File: config.mk
export PLATFORM = ihp-sg13g2
export DESIGN_NAME = game_select_ctrl
export DESIGN_NICKNAME = d
export VERILOG_FILES = /design/src/rtl/arcade_pkg.sv /design/src/rtl/game_best_table.sv /design/src/rtl/game_select_ctrl.sv
export SDC_FILE = /design/constraint.sdc
export NUM_CORES = 1
export LEC_CHECK = 0
export BUFFER_PORTS_ARGS = -buffer_cell sg13g2_buf_4
export CORE_MARGIN = 17
export CORE_UTILIZATION = 44
export CTS_CLUSTER_DIAMETER = 80
export DETAILED_ROUTE_END_ITERATION = 12
export PLACE_DENSITY = 0.82
export REMOVE_ABC_BUFFERS = 1
export SYNTH_ARGS = -nofsm -noshare
export SYNTH_HDL_FRONTEND = slang
export SYNTH_HIERARCHICAL = 1
export SYNTH_SLANG_ARGS = --single-unit
File: constraint.sdc
create_clock -name clk -period 3 [get_ports clk]
set_clock_uncertainty 0.1 [all_clocks]
set_input_delay 0.3 -clock clk [delete_from_list [all_inputs] [get_ports clk]]
set_output_delay 0.3 -clock clk [all_outputs]
set_load 0.005 [all_outputs]
File: src/rtl/arcade_pkg.sv
// Shared arcade definitions: menu FSM states, button bit positions and board widths.
// Used by game_select_ctrl and game_best_table (optional feature macro GAME_SEL_BEST_SCORE_EN).
package arcade_pkg;

   typedef enum logic [1:0] {
      ST_MENU   = 2'd0,
      ST_LAUNCH = 2'd1,
      ST_PLAY   = 2'd2,
      ST_EXIT   = 2'd3
   } sel_state_t;

   localparam int BTN_UP    = 0;
   localparam int BTN_DOWN  = 1;
   localparam int BTN_LEFT  = 2;
   localparam int BTN_RIGHT = 3;
   localparam int BTN_SEL   = 4;

   localparam int GRID_BITS  = 64;
   localparam int LED_BITS   = 16;
   localparam int SCORE_BITS = 8;

endpackage

File: src/rtl/game_best_table.sv
// Per-game best (lowest) score table. A record is captured on the rising edge of the
// active game's win flag while it is being played. Only built when GAME_SEL_BEST_SCORE_EN
// is defined. An entry of 0 means "no record yet".
module game_best_table
   import arcade_pkg::*;
#(
   parameter int NUM_GAMES = 4,
   parameter int SEL_W     = $clog2(NUM_GAMES)
) (
   input  logic                             clk,
   input  logic                             rst,
   input  logic                             inPlay_i,
   input  logic                             stateChange_i,
   input  logic [SEL_W-1:0]                 sel_i,
   input  logic [NUM_GAMES-1:0]             gameCheckOk_i,
   input  logic [NUM_GAMES*SCORE_BITS-1:0]  gameScore_i,
   output logic [NUM_GAMES*SCORE_BITS-1:0]  best_o
);

   logic                  prevOk_q;
   logic [SCORE_BITS-1:0] best_q [NUM_GAMES];
   logic                  curOk;
   logic [SCORE_BITS-1:0] curScore;
   logic                  capture;

   assign curOk    = gameCheckOk_i[sel_i];
   assign curScore = gameScore_i[sel_i*SCORE_BITS +: SCORE_BITS];
   assign capture  = inPlay_i && curOk && !prevOk_q;

   // Flatten the table so the top can pick the selected entry with a part-select.
   always_comb begin
      best_o = '0;
      for (int g = 0; g < NUM_GAMES; g++) begin
         best_o[g*SCORE_BITS +: SCORE_BITS] = best_q[g];
      end
   end

   // Edge detector is cleared on every FSM transition so a flag left high by a previous
   // session cannot mask the first win of the next one; lower score replaces the record.
   always_ff @(posedge clk or posedge rst) begin
      if (rst) begin
         prevOk_q <= 1'b0;
         for (int g = 0; g < NUM_GAMES; g++) begin
            best_q[g] <= '0;
         end
      end else begin
         prevOk_q <= stateChange_i ? 1'b0 : curOk;
         if (capture && ((best_q[sel_i] == '0) || (curScore < best_q[sel_i]))) begin
            best_q[sel_i] <= curScore;
         end
      end
   end

endmodule

File: src/rtl/game_select_ctrl.sv
// Arcade game selector: menu FSM, button routing to the active game, per-game reset
// control and a registered board output mux. Define GAME_SEL_BEST_SCORE_EN to add a
// per-game best-score table shown in the top grid row while in the menu.
module game_select_ctrl
   import arcade_pkg::*;
#(
   parameter int NUM_GAMES  = 4,
   parameter int RST_CYCLES = 4,
   localparam int SEL_W     = $clog2(NUM_GAMES)
) (
   input  logic                             clk,
   input  logic                             rst,
   input  logic [4:0]                       btn_pulse,
   input  logic [15:0]                      sw,
   output logic [4:0]                       game_btn_pulse,
   output logic [15:0]                      game_sw,
   output logic [NUM_GAMES-1:0]             game_rst,
   input  logic [NUM_GAMES*GRID_BITS-1:0]   game_grid,
   input  logic [NUM_GAMES*LED_BITS-1:0]    game_led,
   input  logic [NUM_GAMES-1:0]             game_check_ok,
   input  logic [NUM_GAMES*SCORE_BITS-1:0]  game_score,
   output logic [GRID_BITS-1:0]             grid,
   output logic [LED_BITS-1:0]              led,
   output logic                             check_ok,
   output logic [SCORE_BITS-1:0]            score,
   output logic [SEL_W-1:0]                 active_game,
   output logic                             in_menu
);

   sel_state_t             state_q, state_d;
   logic [SEL_W-1:0]       sel_q, sel_d;
   logic [7:0]             cnt_q, cnt_d;
   logic [NUM_GAMES-1:0]   gameRst_q, gameRst_d;
   logic                   inMenu_q;
   logic [GRID_BITS-1:0]   grid_q, grid_d;
   logic [LED_BITS-1:0]    led_q, led_d;
   logic                   checkOk_q, checkOk_d;
   logic [SCORE_BITS-1:0]  score_q, score_d;
   logic                   exitReq;
   logic [SCORE_BITS-1:0]  bestSel;

   assign exitReq = (state_q == ST_PLAY) && btn_pulse[BTN_SEL] && sw[15];

`ifdef GAME_SEL_BEST_SCORE_EN
   logic [NUM_GAMES*SCORE_BITS-1:0] bestFlat;

   game_best_table #(
      .NUM_GAMES (NUM_GAMES),
      .SEL_W     (SEL_W)
   ) u_best (
      .clk           (clk),
      .rst           (rst),
      .inPlay_i      (state_q == ST_PLAY),
      .stateChange_i (state_d != state_q),
      .sel_i         (sel_q),
      .gameCheckOk_i (game_check_ok),
      .gameScore_i   (game_score),
      .best_o        (bestFlat)
   );

   assign bestSel = bestFlat[sel_q*SCORE_BITS +: SCORE_BITS];
`else
   assign bestSel = '0;
`endif

   // Menu FSM: selection moves only in MENU, select press wins over arrows, LAUNCH
   // counts out the game reset, and only the qualified select press leaves PLAY.
   always_comb begin
      state_d = state_q;
      sel_d   = sel_q;
      cnt_d   = cnt_q;
      case (state_q)
         ST_MENU: begin
            if (btn_pulse[BTN_SEL]) begin
               state_d = ST_LAUNCH;
               cnt_d   = '0;
            end else if (btn_pulse[BTN_RIGHT] && !btn_pulse[BTN_LEFT]) begin
               sel_d = (sel_q == SEL_W'(NUM_GAMES-1)) ? '0 : sel_q + 1'b1;
            end else if (btn_pulse[BTN_LEFT] && !btn_pulse[BTN_RIGHT]) begin
               sel_d = (sel_q == '0) ? SEL_W'(NUM_GAMES-1) : sel_q - 1'b1;
            end
         end
         ST_LAUNCH: begin
            if (cnt_q == 8'(RST_CYCLES-1)) begin
               state_d = ST_PLAY;
            end else begin
               cnt_d = cnt_q + 8'd1;
            end
         end
         ST_PLAY: begin
            if (exitReq) begin
               state_d = ST_EXIT;
            end
         end
         ST_EXIT: begin
            state_d = ST_MENU;
         end
         default: begin
            state_d = ST_MENU;
         end
      endcase
   end

   // Game resets are computed from the next state and registered, so they change
   // cleanly on the clock edge with the state itself.
   always_comb begin
      gameRst_d = '1;
      if (state_d == ST_PLAY) begin
         gameRst_d[sel_d] = 1'b0;
      end
   end

   // Board mux: the active game's outputs in PLAY, otherwise the selection display.
   always_comb begin
      grid_d    = '0;
      led_d     = '0;
      checkOk_d = 1'b0;
      score_d   = '0;
      if (state_q == ST_PLAY) begin
         grid_d    = game_grid[sel_q*GRID_BITS +: GRID_BITS];
         led_d     = game_led[sel_q*LED_BITS +: LED_BITS];
         checkOk_d = game_check_ok[sel_q];
         score_d   = game_score[sel_q*SCORE_BITS +: SCORE_BITS];
      end else begin
         grid_d[7:0]        = 8'b1 << sel_q;
         grid_d[63:56]      = bestSel;
         led_d[15]          = 1'b1;
         led_d[SEL_W-1:0]   = sel_q;
      end
   end

   // Buttons reach the game in the same cycle, minus the press that ends the session.
   always_comb begin
      game_btn_pulse = '0;
      if (state_q == ST_PLAY) begin
         game_btn_pulse = btn_pulse;
         if (exitReq) begin
            game_btn_pulse[BTN_SEL] = 1'b0;
         end
      end
   end

   // All controller state and board outputs, cleared asynchronously to the menu view.
   always_ff @(posedge clk or posedge rst) begin
      if (rst) begin
         state_q   <= ST_MENU;
         sel_q     <= '0;
         cnt_q     <= '0;
         gameRst_q <= '1;
         inMenu_q  <= 1'b1;
         grid_q    <= 64'h1;
         led_q     <= 16'h8000;
         checkOk_q <= 1'b0;
         score_q   <= '0;
      end else begin
         state_q   <= state_d;
         sel_q     <= sel_d;
         cnt_q     <= cnt_d;
         gameRst_q <= gameRst_d;
         inMenu_q  <= (state_d == ST_MENU);
         grid_q    <= grid_d;
         led_q     <= led_d;
         checkOk_q <= checkOk_d;
         score_q   <= score_d;
      end
   end

   assign game_sw     = {1'b0, sw[14:0]};
   assign game_rst    = gameRst_q;
   assign in_menu     = inMenu_q;
   assign active_game = sel_q;
   assign grid        = grid_q;
   assign led         = led_q;
   assign check_ok    = checkOk_q;
   assign score       = score_q;

endmodule

File: ihp-sg13g2_excerpts/config.mk
# Excerpt of ihp-sg13g2/config.mk
# The design's config.mk overrides what is set with ?=.
export DONT_USE_CELLS += \
sg13g2_lgcp_1 \
sg13g2_sighold \
sg13g2_slgcp_1 \
sg13g2_dfrbp_2
export IO_PLACER_V ?= Metal2
export IO_PLACER_H ?= Metal3
export CORE_MARGIN ?= 17.5
export PLACE_DENSITY ?= 0.65
export MIN_ROUTING_LAYER    ?= Metal2
export MAX_ROUTING_LAYER    ?= Metal5
File: ihp-sg13g2_excerpts/tech.lef
# Excerpt of ihp-sg13g2/lef/sg13g2_tech.lef
LAYER Metal2
  TYPE ROUTING ;
  DIRECTION VERTICAL ;
  PITCH 0.48 ;
  WIDTH 0.20 ;
END Metal2
LAYER Metal3
  TYPE ROUTING ;
  DIRECTION HORIZONTAL ;
  PITCH 0.42 ;
  WIDTH 0.20 ;
END Metal3
LAYER Metal4
  TYPE ROUTING ;
  DIRECTION VERTICAL ;
  PITCH 0.48 ;
  WIDTH 0.20 ;
END Metal4
LAYER Metal5
  TYPE ROUTING ;
  DIRECTION HORIZONTAL ;
  PITCH 0.42 ;
  WIDTH 0.20 ;
END Metal5
# Excerpt of ihp-sg13g2/lef/sg13g2_stdcell.lef
SITE CoreSite
  CLASS CORE ;
  SIZE 0.48 BY 3.78 ;
END CoreSite
File: ihp-sg13g2_excerpts/setRC.tcl
# Excerpt of ihp-sg13g2/setRC.tcl
# kohm/um and pF/um, for estimates until the routed wires are extracted.
set_layer_rc -layer Metal2 -resistance 2.53519E-03 -capacitance 1.69121E-04
set_layer_rc -layer Metal3 -resistance 1.54329E-03 -capacitance 1.82832E-04
set_layer_rc -layer Metal4 -resistance 6.31424E-04 -capacitance 1.66454E-04
set_layer_rc -layer Metal5 -resistance 6.84051E-04 -capacitance 8.57431E-05
set_wire_rc -signal -resistance 2.07259E-03 -capacitance 1.73072E-04
set_wire_rc -clock -resistance 2.48603E-03 -capacitance 1.44812E-04
File: ihp-sg13g2_excerpts/cells.lib
/* An excerpt, not the whole library; the values are those that the flow read. It holds, for a
   selection of cell families, the type with the most total area after synthesis (run 1). It also
   covers part of the worst setup path after synthesis (run 1). Some of that path's arcs have their
   delay table, in full. The other tables are samples, cut to their first index points. Other cells,
   attributes and tables are omitted. */
/* ihp-sg13g2/lib/sg13g2_stdcell_typ_1p20V_25C.lib */
library (sg13g2_stdcell_typ_1p20V_25C) {
  delay_model : table_lookup;
  capacitive_load_unit (1,pf);
  leakage_power_unit : "1pW";
  time_unit : "1ns";
  voltage_unit : "1V";
  nom_temperature : 25;
  nom_voltage : 1.2;
  operating_conditions (sg13g2_stdcell_typ_1p20V_25C) {
    process : 1;
    temperature : 25;
    voltage : 1.2;
  }
  lu_table_template (TIMING_DELAY_7x7ds1) {
    variable_1 : input_net_transition;
    variable_2 : total_output_net_capacitance;
  }
  power_lut_template (passive_POWER_7x1ds1) {
    variable_1 : input_transition_time;
  }
  cell (sg13g2_and2_1) {
    area : 9.072;
    cell_leakage_power : 137.61;
    pin (X) {
      direction : "output";
      function : "(A*B)";
      max_capacitance : 0.3;
      timing () {
        related_pin : "B";
        timing_sense : positive_unate;
        timing_type : combinational;
        cell_rise (TIMING_DELAY_7x7ds1) {
          index_1 ("0.0186, 0.0966, 0.174, 0.3294, 0.6408, 1.263, 2.5074");
          index_2 ("0.001, 0.0234, 0.039, 0.0648, 0.108, 0.18, 0.3");
          values ( \
            "0.0708644, 0.139707, 0.183297, 0.254913, 0.374553, 0.573992, 0.906072", \
            "0.101782, 0.171414, 0.21506, 0.286705, 0.406499, 0.60576, 0.938076", \
            "0.12286, 0.19369, 0.237393, 0.309169, 0.428788, 0.628273, 0.960245", \
            "0.153264, 0.226618, 0.270243, 0.341977, 0.461873, 0.661303, 0.993491", \
            "0.194895, 0.275986, 0.319144, 0.390797, 0.510158, 0.709518, 1.04161", \
            "0.249501, 0.343695, 0.388548, 0.460117, 0.57928, 0.778562, 1.11102", \
            "0.321032, 0.436225, 0.485923, 0.559083, 0.679413, 0.879465, 1.2122" \
          );
        }
      }
    }
    pin (A) {
      direction : "input";
      capacitance : 0.00254256;
      rise_capacitance : 0.00254437;
      fall_capacitance : 0.00254074;
    }
    pin (B) {
      direction : "input";
      capacitance : 0.00253612;
      rise_capacitance : 0.0025895;
      fall_capacitance : 0.00248274;
    }
  }
  cell (sg13g2_buf_4) {
    area : 14.5152;
    pin (X) {
      direction : "output";
      function : "A";
      max_capacitance : 1.2;
      timing () {
        related_pin : "A";
        timing_sense : positive_unate;
        timing_type : combinational;
        cell_rise (TIMING_DELAY_7x7ds1) {
          index_1 ("0.0186, 0.0966, 0.174, 0.3294, 0.6408, 1.263, 2.5074");
          index_2 ("0.001, 0.0936, 0.156, 0.2592, 0.432, 0.72, 1.2");
          values ( \
            "0.0708627, 0.146472, 0.190494, 0.262318, 0.382614, 0.582578, 0.915767", \
            "0.112562, 0.189354, 0.233147, 0.305124, 0.425221, 0.625319, 0.958699", \
            "0.142069, 0.221334, 0.264958, 0.336668, 0.456993, 0.657009, 0.989728", \
            "0.186016, 0.270647, 0.313167, 0.384914, 0.504516, 0.704125, 1.03711", \
            "0.250398, 0.343617, 0.387176, 0.458528, 0.576566, 0.774763, 1.10751", \
            "0.343592, 0.452729, 0.497676, 0.567669, 0.685707, 0.882699, 1.21466", \
            "0.476174, 0.609273, 0.659483, 0.731131, 0.84833, 1.04444, 1.3752" \
          );
        }
      }
    }
    pin (A) {
      direction : "input";
      capacitance : 0.00370215;
      rise_capacitance : 0.0038592;
      fall_capacitance : 0.00354511;
    }
  }
  cell (sg13g2_dfrbpq_1) {
    area : 48.9888;
    cell_leakage_power : 510.516;
    pin (Q) {
      direction : "output";
      function : "IQ";
      max_capacitance : 0.3;
      timing () {
        related_pin : "CLK";
        timing_sense : non_unate;
        timing_type : rising_edge;
        cell_rise (TIMING_DELAY_7x7ds1) {
          index_1 ("0.0186, 0.0966, 0.174, 0.3294, 0.6408, 1.263, 2.5074");
          index_2 ("0.001, 0.0234, 0.039, 0.0648, 0.108, 0.18, 0.3");
          values ( \
            "0.156312, 0.221556, 0.264872, 0.336742, 0.456284, 0.655461, 0.98727", \
            "0.193883, 0.259702, 0.303134, 0.374646, 0.494267, 0.693571, 1.02603", \
            "0.219552, 0.28525, 0.328671, 0.400172, 0.519756, 0.718981, 1.05283", \
            "0.258003, 0.323679, 0.367198, 0.438686, 0.558207, 0.75734, 1.0894", \
            "0.313349, 0.378983, 0.422406, 0.494019, 0.613563, 0.812697, 1.14462", \
            "0.389671, 0.455303, 0.498808, 0.570266, 0.689911, 0.889149, 1.22102", \
            "0.492522, 0.55849, 0.601935, 0.673454, 0.793027, 0.992345, 1.32417" \
          );
        }
      }
    }
    pin (CLK) {
      direction : "input";
      capacitance : 0.00276968;
      rise_capacitance : 0.00296935;
      fall_capacitance : 0.00253673;
      internal_power () {
        rise_power (passive_POWER_7x1ds1) {
          index_1 ("0.0186, 0.0966, 0.174");
          values ( \
            "0.0110468, 0.0106605, 0.0106869" \
          );
        }
      }
    }
    pin (D) {
      direction : "input";
      capacitance : 0.00141962;
      rise_capacitance : 0.00140953;
      fall_capacitance : 0.00142972;
    }
    pin (RESET_B) {
      direction : "input";
      capacitance : 0.00508666;
      rise_capacitance : 0.00509659;
      fall_capacitance : 0.00507838;
    }
    ff (IQ,IQN) {
      clear : "RESET_B'";
      clocked_on : "CLK";
      next_state : "D";
    }
  }
  cell (sg13g2_mux4_1) {
    area : 38.1024;
    cell_leakage_power : 464.975;
    pin (X) {
      direction : "output";
      function : "(A0*(!S0*!S1))+(A1*(S0*!S1))+(A2*(!S0*S1))+(A3*(S0*S1))";
      max_capacitance : 0.3;
    }
    pin (A0) {
      direction : "input";
      capacitance : 0.0027824;
      rise_capacitance : 0.00282588;
      fall_capacitance : 0.00273892;
    }
    pin (A1) {
      direction : "input";
      capacitance : 0.00275974;
      rise_capacitance : 0.00280055;
      fall_capacitance : 0.00271894;
    }
    pin (A2) {
      direction : "input";
      capacitance : 0.00278105;
      rise_capacitance : 0.0028228;
      fall_capacitance : 0.0027393;
    }
    pin (A3) {
      direction : "input";
      capacitance : 0.00284281;
      rise_capacitance : 0.00288339;
      fall_capacitance : 0.00280222;
    }
    pin (S0) {
      direction : "input";
      capacitance : 0.00824878;
      rise_capacitance : 0.00983066;
      fall_capacitance : 0.0066669;
    }
    pin (S1) {
      direction : "input";
      capacitance : 0.00501805;
      rise_capacitance : 0.0050733;
      fall_capacitance : 0.0049628;
    }
  }
}
The excerpt's cells in the synthesized netlist (run 1)
Cells by type
  dfrbpq_1: number 106, area of all instances 5192.8 µm²
  mux4_1: number 83, area of all instances 3162.5 µm²
  and2_1: number 89, area of all instances 807.4 µm²
  buf_4: number 14, area of all instances 203.2 µm²
  types not in the excerpt (27): number 164, area of all instances 1688.9 µm²
  total: number 456, area of all instances 11054.9 µm²

Cell delays on the worst setup path before layout (run 1)
OpenSTA, ideal clock, no wires.
Launch
  path kind: register to output
  clock arrival at the launching flip-flop: 0.0000 ns
Arc by arc
  dfrbpq_1: arc CLK->Q, edge in and out rise->rise, input slew 0.0000 ns, load 0.0173 pF, cell delay 0.1948 ns, output arrival 0.1948 ns
  buf_16: arc A->X, edge in and out rise->rise, input slew 0.0798 ns, load 0.0344 pF, cell delay 0.0922 ns, output arrival 0.2871 ns
  nor2b_1: arc B_N->Y, edge in and out rise->rise, input slew 0.0253 ns, load 0.0039 pF, cell delay 0.0915 ns, output arrival 0.3786 ns
  buf_4: arc A->X, edge in and out rise->rise, input slew 0.0524 ns, load 0.0313 pF, cell delay 0.1138 ns, output arrival 0.4924 ns
  buf_8: arc A->X, edge in and out rise->rise, input slew 0.0490 ns, load 0.0282 pF, cell delay 0.0813 ns, output arrival 0.5737 ns
  and2_1: arc B->X, edge in and out rise->rise, input slew 0.0288 ns, load 0.0050 pF, cell delay 0.0872 ns, output arrival 0.6610 ns
End of the path
  data arrival time: 0.6610 ns
  required time: 2.6000 ns
  path slack: 1.9390 ns

==> results of run 1 <==
layer usage:
layer | routed length [µm] | global-route usage
Metal4 | 757 | 0.00301
Metal2 | 19300 | 0.316
Metal3 | 18200 | 0.220
Metal5 | 0 | 0
layout make-up:
| type | count | area (µm²) |
|---|---|---|
| fillers | 939 | 6060 |
| repair buffers | 536 | 7270 |
| inverters | 11 | 59.9 |
| flip-flops and latches | 106 | 5190 |
| clock inverters | 6 | 32.7 |
| clock buffers | 17 | 749 |
| tie cells | 1 | 7.26 |
| multi-input cells | 282 | 5100 |
worst max path at each step:
stage / to / slack (ns) / cells after the start
floorplan: check_ok / -0.67 / 2
global placement: grid[60] / 1.39 / 5
detailed placement: grid[60] / 1.32 / 5
CTS: active_game[0] / 1.21 / 4
global route: active_game[0] / 1.12 / 4
finish: active_game[0] / 1.24 / 4
worst min-delay path, delay by kind of cell:
kind / cells / cell delay, ns
buf+inv: 1 / 0.06
simple gates: 1 / 0.05
compound gates: 1 / 0.06
power by group through the flow:
stage          Clock [mW]  Sequential [mW]  Combinational [mW]
3_3_place_gp            0             2.36                2.62
3_5_place_dp            0             2.36                2.68
6_report             1.21             2.34                2.69
2_1_floorplan           0             2.68                2.25
5_1_grt              1.28             2.36                2.83
4_1_cts              1.23             2.35                2.69
sequential cells by signal, indices dropped and copies added (netlist names):
signal / cells
active_game: 2
led: 16
grid: 64
in_menu: 1
game_rst: 4
check_ok: 1
state_q: 2
score: 8
cnt_q: 8
cell families after synthesis:
logic type,Yosys count
other,1
AND/OR/NAND/NOR,151
multiplexers,91
flip-flops,106
AO/OA/AOI/OAI,34
buffers and inverters,67
XOR/XNOR,6
through the flow:
stage / worst slack (ns) / util / hold WS (ns)
2_1_floorplan: -0.674 / - / 0.203
3_3_place_gp: 1.39 / 0.720 / 0.214
3_5_place_dp: 1.32 / 0.720 / 0.237
4_1_cts: 1.21 / 0.752 / 0.0999
5_1_grt: 1.12 / 0.752 / 0.123
6_report: 1.24 / 0.752 / 0.118
synth_stat cells:
cell type  count
nor3_2         2
a21oi_1       10
nor2b_2        1
buf_8          8
inv_1         11
xor2_1         3
nand4_1        2
a22oi_1        7
nand2b_1       7
nand3b_1       1
nand3_1        8
and2_1        89
nand2b_2       1
xnor2_1        3
o21ai_1       15
buf_1         25
nor2_1        15
nor2b_1       12
dfrbpq_1     106
nor4_2         1
buf_4         14
and3_1         1
a21o_1         2
nor3_1         2
buf_2          8
mux4_1        83
and4_1         1
buf_16         1
nand2_1        8
tielo          1
mux2_1         8
==> out/results.txt, run 1 <==
Vias in the first global route = 6,156
Drt total wl = 38.2 mm
Hold Crit Class = in2reg
Worst path max stage delay = 0.32 ns
Post-route ant nets = 0
RSZ-0062 raised after global routing = no
Post-synthesis compound-gate area fraction = 0.0297
Switching share of power = 0.235
N_diodes = 0
First-pass GRT wire length = 52.8 mm
Relative slew margins = 0.842
Clock Sinks = 106
Most frequent cells in the layout = buf_4, dfrbpq_1, and2_1, mux4_1, buf_1
Core area = 24,500 µm²
Well Taps = 0
Switch Pwr = 1.47 mW
Die area = 37,100 µm²
Mean area per synthesized cell = 24.2 µm²
Dpl cells = 936
Cell Pwr Density = 339 nW/µm²
Top delay family on crit path = buffers and inverters
Mapped Area = 11,100 µm²
Layout Cells excl Fill = 959
Pwr Total = 6.25 mW
Overflow after GRT = 0
Worst IR Drop VDD = 8470 µV
WHS Endpoint = state_q[0]
Reg2reg start = active_game[0]
DR iter-0 viols = 353
Gate Count Post-Synth = 456
Initial Util = 0.452
Setup Viol. Count Final = 0
Worst-skew pair later-pin latency = 0.30 ns
Gpl congestion = 0.676
Die Y = 193 µm
Post-synthesis sequential area ratio = 0.470
Die W = 193 µm
Logic gate share of total power = 0.431
Ratio of cells with drive above 1 in the final layout = 0.510
Post-synth top area share = 0.470
Routed wire per std cell = 39.9 µm
Max-fanout violation count = 1
Simple-gate share of the synthesized area = 0.125
Top cell type by total area after synthesis = dfrbpq_1
Half-perimeter wire length after placement = 33.8 mm
Hold Crit Start = sw[15]
CTS tree = built
Clk slew on worst S/H paths = 0.03 ns
Hold_buf cts = 0
DR pass1 iterations = 4
Maximum number of pins on one net before global-route repair = 17
Top cell by count, worst path = buf_1
Worst-path maximum fanout = 8
Worst R2R Path Depth = 5
Mux share of post-synthesis cell area = 0.299
Crit-path cells = buf_1 > buf_1 > buf_1 > buf_4
FF-to-FF setup slack = 1.33 ns
Crit path from = active_game[0]
Slowest stage cell, crit path = dfrbpq_1
CP Capture Type = output pin
I/O Pins = 496
Root Buffer = buf_8
Largest cells by area after synthesis = dfrbpq_1, mux4_1, and2_1, buf_4, buf_8
Vias per cell = 5.81
Hold path depth = 3
Setup_tns = 0 ns
Cell area after placement = 17,600 µm²
Clock power frac = 0.194
Most common cell after layout, fill and taps aside = buf_4
Share of the clock period used by the worst path = 0.588
Antenna violations before repair = 0
Post CTS Setup Buffer Count = 0
Final worst path period need = 1.76 ns
Final hold vios = 0
Slew @ Worst Pin = 0.397 ns
Area delta synth->final = 66.6%
Cts bufs inserted = 17
CP Class = reg2out
Max Cap Viol = 0
Worst Path Buf+Inv = 4
Buffers added on ports = 464
Reg-to-reg critical path endpoint = led[14]
Register bit total from synthesis = 106
Critical Path Start Type = register
Largest family of logic cells by synthesized area = multiplexers
XOR/XNOR Fraction of Synth Area = 0.00788
All-layer global routing usage = 0.132
Vias = 5,573
Register share of total power = 0.375
Failing checks = fanout limit
Yosys warns = 3
Outcome = complete, but fails checks
Fin. max-slew vios = 0
Residual DRC = 0
Clock Path Buffers = 2
H-tree levels = 4
# rows = 41
Cell-internal power = 4.78 mW
Final Instance Area = 18,400 µm²
Nets@finish = 1,334
Max frequency = 0.567 GHz
Leak pwr = 591 nW
PostCTS Resize Cnt = 0
Critical path arrival = 1.36 ns
Netlist cell types = 31
Worst EP required = 2.60 ns
No activity file was read; power rests on OpenSTA's default activity.
==> run 2: changes to the inputs <==
Settings changed: ABC_AREA set to 1, CORE_UTILIZATION 44 to 39, PLACE_DENSITY 0.82 to 0.77.
Clock period 3 ns to 1.62 ns, I/O delays scaled along.
==> out/results.txt, run 2 <==
First-pass GRT wire length = 65.9 mm
Vias in the first global route = 8,260
Setup Viol. Count Final = 0
Post-route ant nets = 0
CP Class = reg2reg
Worst-path maximum fanout = 8
Die area = 40,500 µm²
Netlist cell types = 29
Fill count = 1,065
CTS tree = built
Clk slew on worst S/H paths = 0.03 ns
Max Cap Viol = 0
Critical path arrival = 1.65 ns
Critical Path Start Type = register
H-tree levels = 4
Clock Path Buffers = 2
Mean area per synthesized cell = 14.8 µm²
Share of the clock period used by the worst path = 0.978
Antenna violations before repair = 0
DR pass1 iterations = 5
Area delta synth->final = 90.6%
Yosys warns = 3
Post-synth top area share = 0.475
Worst path max stage delay = 0.42 ns
Max reg flops = 64
Pwr Total = 11.7 mW
Largest cells by area after synthesis = dfrbpq_1, a221oi_1, o21ai_1, a21oi_1, nor2_1
Final worst path period need = 1.58 ns
Overflow after GRT = 0
Post-synthesis sequential area ratio = 0.475
Fin. max-slew vios = 0
Setup_tns = 0 ns
Slowest stage cell, crit path = dlygate4sd3_1
Drt total wl = 46.3 mm
Cts bufs inserted = 17
Maximum number of pins on one net before global-route repair = 17
Top cell by count, worst path = buf_2
Register bit total from synthesis = 106
Max frequency = 0.631 GHz
Core area = 27,200 µm²
Hold Crit Class = in2reg
Worst IR Drop VDD = 15,500 µV
Half-perimeter wire length after placement = 35.1 mm
Worst-skew pair later-pin latency = 0.30 ns
All-layer global routing usage = 0.148
Ratio of cells with drive above 1 in the final layout = 0.381
# rows = 43
Final hold vios = 0
Initial Util = 0.402
Top cell type by total area after synthesis = dfrbpq_1
Gate Count Post-Synth = 738
Clock Sinks = 106
Crit-path cells = buf_8 > buf_2 > buf_2 > o21ai_1 > a21oi_1 > a221oi_1 > dlygate4sd3_1 > nor2_1
Buffers added on ports = 464
Vias per cell = 5.84
DR iter-0 viols = 658
Vias = 8,188
Most common cell in the netlist = dfrbpq_1
Die W = 201 µm
Routed wire per std cell = 33.0 µm
Gpl congestion = 0.651
Residual DRC = 0
Mapped Area = 10,900 µm²
Leak pwr = 642 nW
CP Capture Type = register
Relative slew margins = 0.908
Nets@finish = 1,778
I/O Pins = 496
Slew @ Worst Pin = 0.231 ns
Failing checks = fanout limit
Root Buffer = buf_8
Die Y = 201 µm
Outcome = complete, but fails checks
Max-fanout violation count = 1
Well Taps = 0
N_diodes = 0
Worst EP required = 1.69 ns
Most frequent cells in the layout = buf_4, dlygate4sd3_1, inv_1, dfrbpq_1, buf_1
Cell Pwr Density = 559 nW/µm²
Most common cell after layout, fill and taps aside = buf_4
Predominant post-synthesis flop cell = dfrbpq_1
Synth top cells by count = dfrbpq_1, inv_1, o21ai_1
-- run 2: cell count changes after synthesis, moves of 15 or more --
cell and change:
inv_1 +92, and2_1 -88, o21ai_1 +84, mux4_1 -83
a221oi_1 +82, a21oi_1 +79, nor2_1 +79, buf_2 +26
nand2_1 +15
-- run 2: worst paths after layout --
| path | start | endpoint | slack, ns | cells after the start |
|---|---|---|---|---|
| worst max-delay path | active_game[0] | grid[40] | 0.04 | 8 |
| worst min-delay path | game_grid[83] | grid[19] | 0.007 | 3 |
| worst max register to register | active_game[0] | grid[40] | 0.04 | 8 |
| worst min register to register | cnt_q[1] | cnt_q[1] | 0.21 | 2 |
| max in group asynchronous | rst | grid[57] | 0.78 | 4 |
| min in group asynchronous | rst | grid[19] | 0.16 | 2 |
-- run 2: cells by family after synthesis --
family	share of synthesized area
and+or+nand+nor	0.120
DFF	0.475
muxes	0.00166
xor gates and xnor gates	0.00266
other	0.000664
buffers and inverters	0.127
AOI/OAI and AO/OA	0.272
-- run 2: timing repair --
action / CTS / global route
endpoints found under the setup margin: 0 / 22
setup buffers: 0 / 8
hold endpoints to repair: 69 / 2
resized for setup: 0 / 18
hold buffers: 123 / 2
-- run 2: stage by stage --
stage	area, µm²	instances	setup WS (ns)	utilization	hold WS, ns
2_1_floorplan	10200	660	-2.78	-	0.171
3_3_place_gp	17900	1247	0.310	0.660	0.182
3_5_place_dp	17900	1247	0.244	0.660	0.202
4_1_cts	20700	1393	0.00531	0.762	0.000694
5_1_grt	20800	1403	-0.0171	0.767	0.000928
6_report	20800	1403	0.0357	0.767	0.00728
-- run 2: final cells by class --
type                       instances  area, µm²  area share
timing repair buffer             720       9880       0.474
sequential                       106       5190       0.249
multi-input combinational        442       4330       0.208
clock buffer                      17        749      0.0360
inverter                         111        630      0.0302
clock inverter                     6       32.7     0.00157
tie                                1       7.26    0.000348
-- run 2: worst max-delay path: cells and delay by family (launching register included) --
family,cells,cell delay (ns)
buffers and inverters,4,0.81
AO/OA/AOI/OAI,3,0.26
AND/OR/NAND/NOR,1,0.07
flip-flops,1,0.22
-- run 2: layer usage --
layer / wire length (µm) / GRT usage / up-vias
Metal4: 3130 / 0.00540 / 8
Metal2: 23200 / 0.378 / 3799
Metal3: 19900 / 0.227 / 432
Metal5: 78 / 0 / -
Metal1: - / - / 3949
-- run 2: power by group --
| part | internal (mW) | total (mW) | switching (mW) |
|---|---|---|---|
| combinational | 2.44 | 5.19 | 2.76 |
| clock | 1.49 | 2.24 | 0.749 |
| sequential | 4.09 | 4.22 | 0.133 |
==> run 3: changes to the inputs <==
Settings changed: CAP_MARGIN set to 20, CORE_UTILIZATION 39 to 47, PLACE_DENSITY 0.77 to 0.87, SETUP_SLACK_MARGIN set to 0.15.
Clock period 1.62 ns to 2 ns, I/O delays scaled along.
==> out/results.txt, run 3 (synthesis results as in run 2) <==
Crit path from = active_game[0]
Die area = 34,800 µm²
Final worst path period need = 1.61 ns
Register share of total power = 0.388
Drt total wl = 41.8 mm
Slowest stage cell, crit path = dfrbpq_1
RSZ-0062 raised after global routing = no
# rows = 39
Ratio of cells with drive above 1 in the final layout = 0.410
Share of the clock period used by the worst path = 0.804
CTS tree = built
Leak pwr = 442 nW
Post-route ant nets = 0
Clock Sinks = 106
Max frequency = 0.622 GHz
Worst IR Drop VDD = 17,800 µV
Max reg flops = 64
Fin. max-slew vios = 0
Max-fanout violation count = 1
All-layer global routing usage = 0.155
Worst EP required = 1.70 ns
CP Class = reg2out
Crit-path cells = buf_2 > buf_1 > buf_1 > buf_1 > buf_4
Antenna violations before repair = 0
DR iter-0 viols = 596
Most common cell after layout, fill and taps aside = buf_4
Hold Crit Start = game_grid[7]
Worst-skew pair later-pin latency = 0.29 ns
Logic gate share of total power = 0.406
Vias = 7,350
Area delta synth->final = 70.3%
Die W = 186 µm
Clk slew on worst S/H paths = 0.03 ns
Half-perimeter wire length after placement = 36.5 mm
Vias in the first global route = 7,337
Root Buffer = buf_8
Maximum number of pins on one net before global-route repair = 17
FF-to-FF setup slack = 0.51 ns
Post-layout util = 0.829
Nets@finish = 1,636
Vias per cell = 5.83
Setup Viol. Count Final = 0
Hold Crit Class = in2reg
Post CTS Setup Buffer Count = 0
I/O Pins = 496
Initial Util = 0.487
Max Cap Viol = 0
Setup_tns = 0 ns
CP Capture Type = output pin
Switching share of power = 0.313
Outcome = complete, but fails checks
Slew @ Worst Pin = 0.304 ns
Most frequent cells in the layout = buf_4, inv_1, dfrbpq_1, buf_1, o21ai_1
Cell-internal power = 6.05 mW
Overflow after GRT = 0
Core area = 22,400 µm²
Cts bufs inserted = 17
Worst path max stage delay = 0.20 ns
Routed wire per std cell = 33.1 µm
Gpl congestion = 0.655
Failing checks = fanout limit
DR pass1 iterations = 6
Final hold vios = 0
Buffers added on ports = 464
Critical path arrival = 1.31 ns
Relative slew margins = 0.879
Die Y = 186 µm
Well Taps = 0
Clock power frac = 0.207
Reg2reg start = active_game[0]
Cell Pwr Density = 473 nW/µm²
Switch Pwr = 2.75 mW
N_diodes = 0
Worst-path maximum fanout = 8
Top cell by count, worst path = buf_1
First-pass GRT wire length = 58.4 mm
Critical Path Start Type = register
Residual DRC = 0
H-tree levels = 4
Clock Path Buffers = 2
[run 3: timing repair]
action	CTS	global route
hold buffers	0	1
hold endpoints to repair	0	1
resized for setup	0	0
[run 3: metrics by stage]
step                hold slack, ns  power (mW)  worst slack, ns  std cells  instance area (µm²)
floorplan                    0.171        5.39            -2.40        660                10200
global placement             0.185        6.84            0.590       1237                17800
detailed placement           0.188        6.93            0.519       1237                17800
CTS                       0.000225        8.78            0.386       1260                18600
global route               0.00558        9.26            0.287       1261                18600
finish                      0.0184        8.80            0.392       1261                18600
[run 3: power by group through the flow]
stage          registers (mW)  clock network [mW]  logic (mW)
2_1_floorplan            3.73                   0        1.66
3_3_place_gp             3.42                   0        3.42
3_5_place_dp             3.43                   0        3.50
4_1_cts                  3.41                1.84        3.53
5_1_grt                  3.43                1.92        3.91
6_report                 3.41                1.82        3.57
[run 3: final cells by class]
class	instances	area [µm²]
tie	1	7.26
clock buffer	17	749
fill	828	3830
clock inverter	6	32.7
sequential	106	5190
multi-input combinational	442	4330
timing repair buffer	578	7650
inverter	111	630
[run 3: final timing paths]
kind,to,depth (start not counted)
worst max register to register,led[10],7
worst min-delay path,grid[7],3
min in group asynchronous,grid[59],2
max in group asynchronous,led[4],4
worst min register to register,cnt_q[1],2
worst max-delay path,active_game[0],5
[run 3: worst max-delay path, delay by kind of cell (launching register included)]
| kind | cells | cell delay (ns) |
|---|---|---|
| buf+inv | 5 | 0.82 |
| flops | 1 | 0.20 |
[run 3: layer usage]
metal   part of all wire  global-route usage  vias up  wire length, µm
Metal5           0.00019                   0        -                8
Metal3              0.46               0.248      304            19000
Metal1                 -                   -     3652                -
Metal4             0.060              0.0107        2             2490
Metal2              0.48               0.376     3392            20300
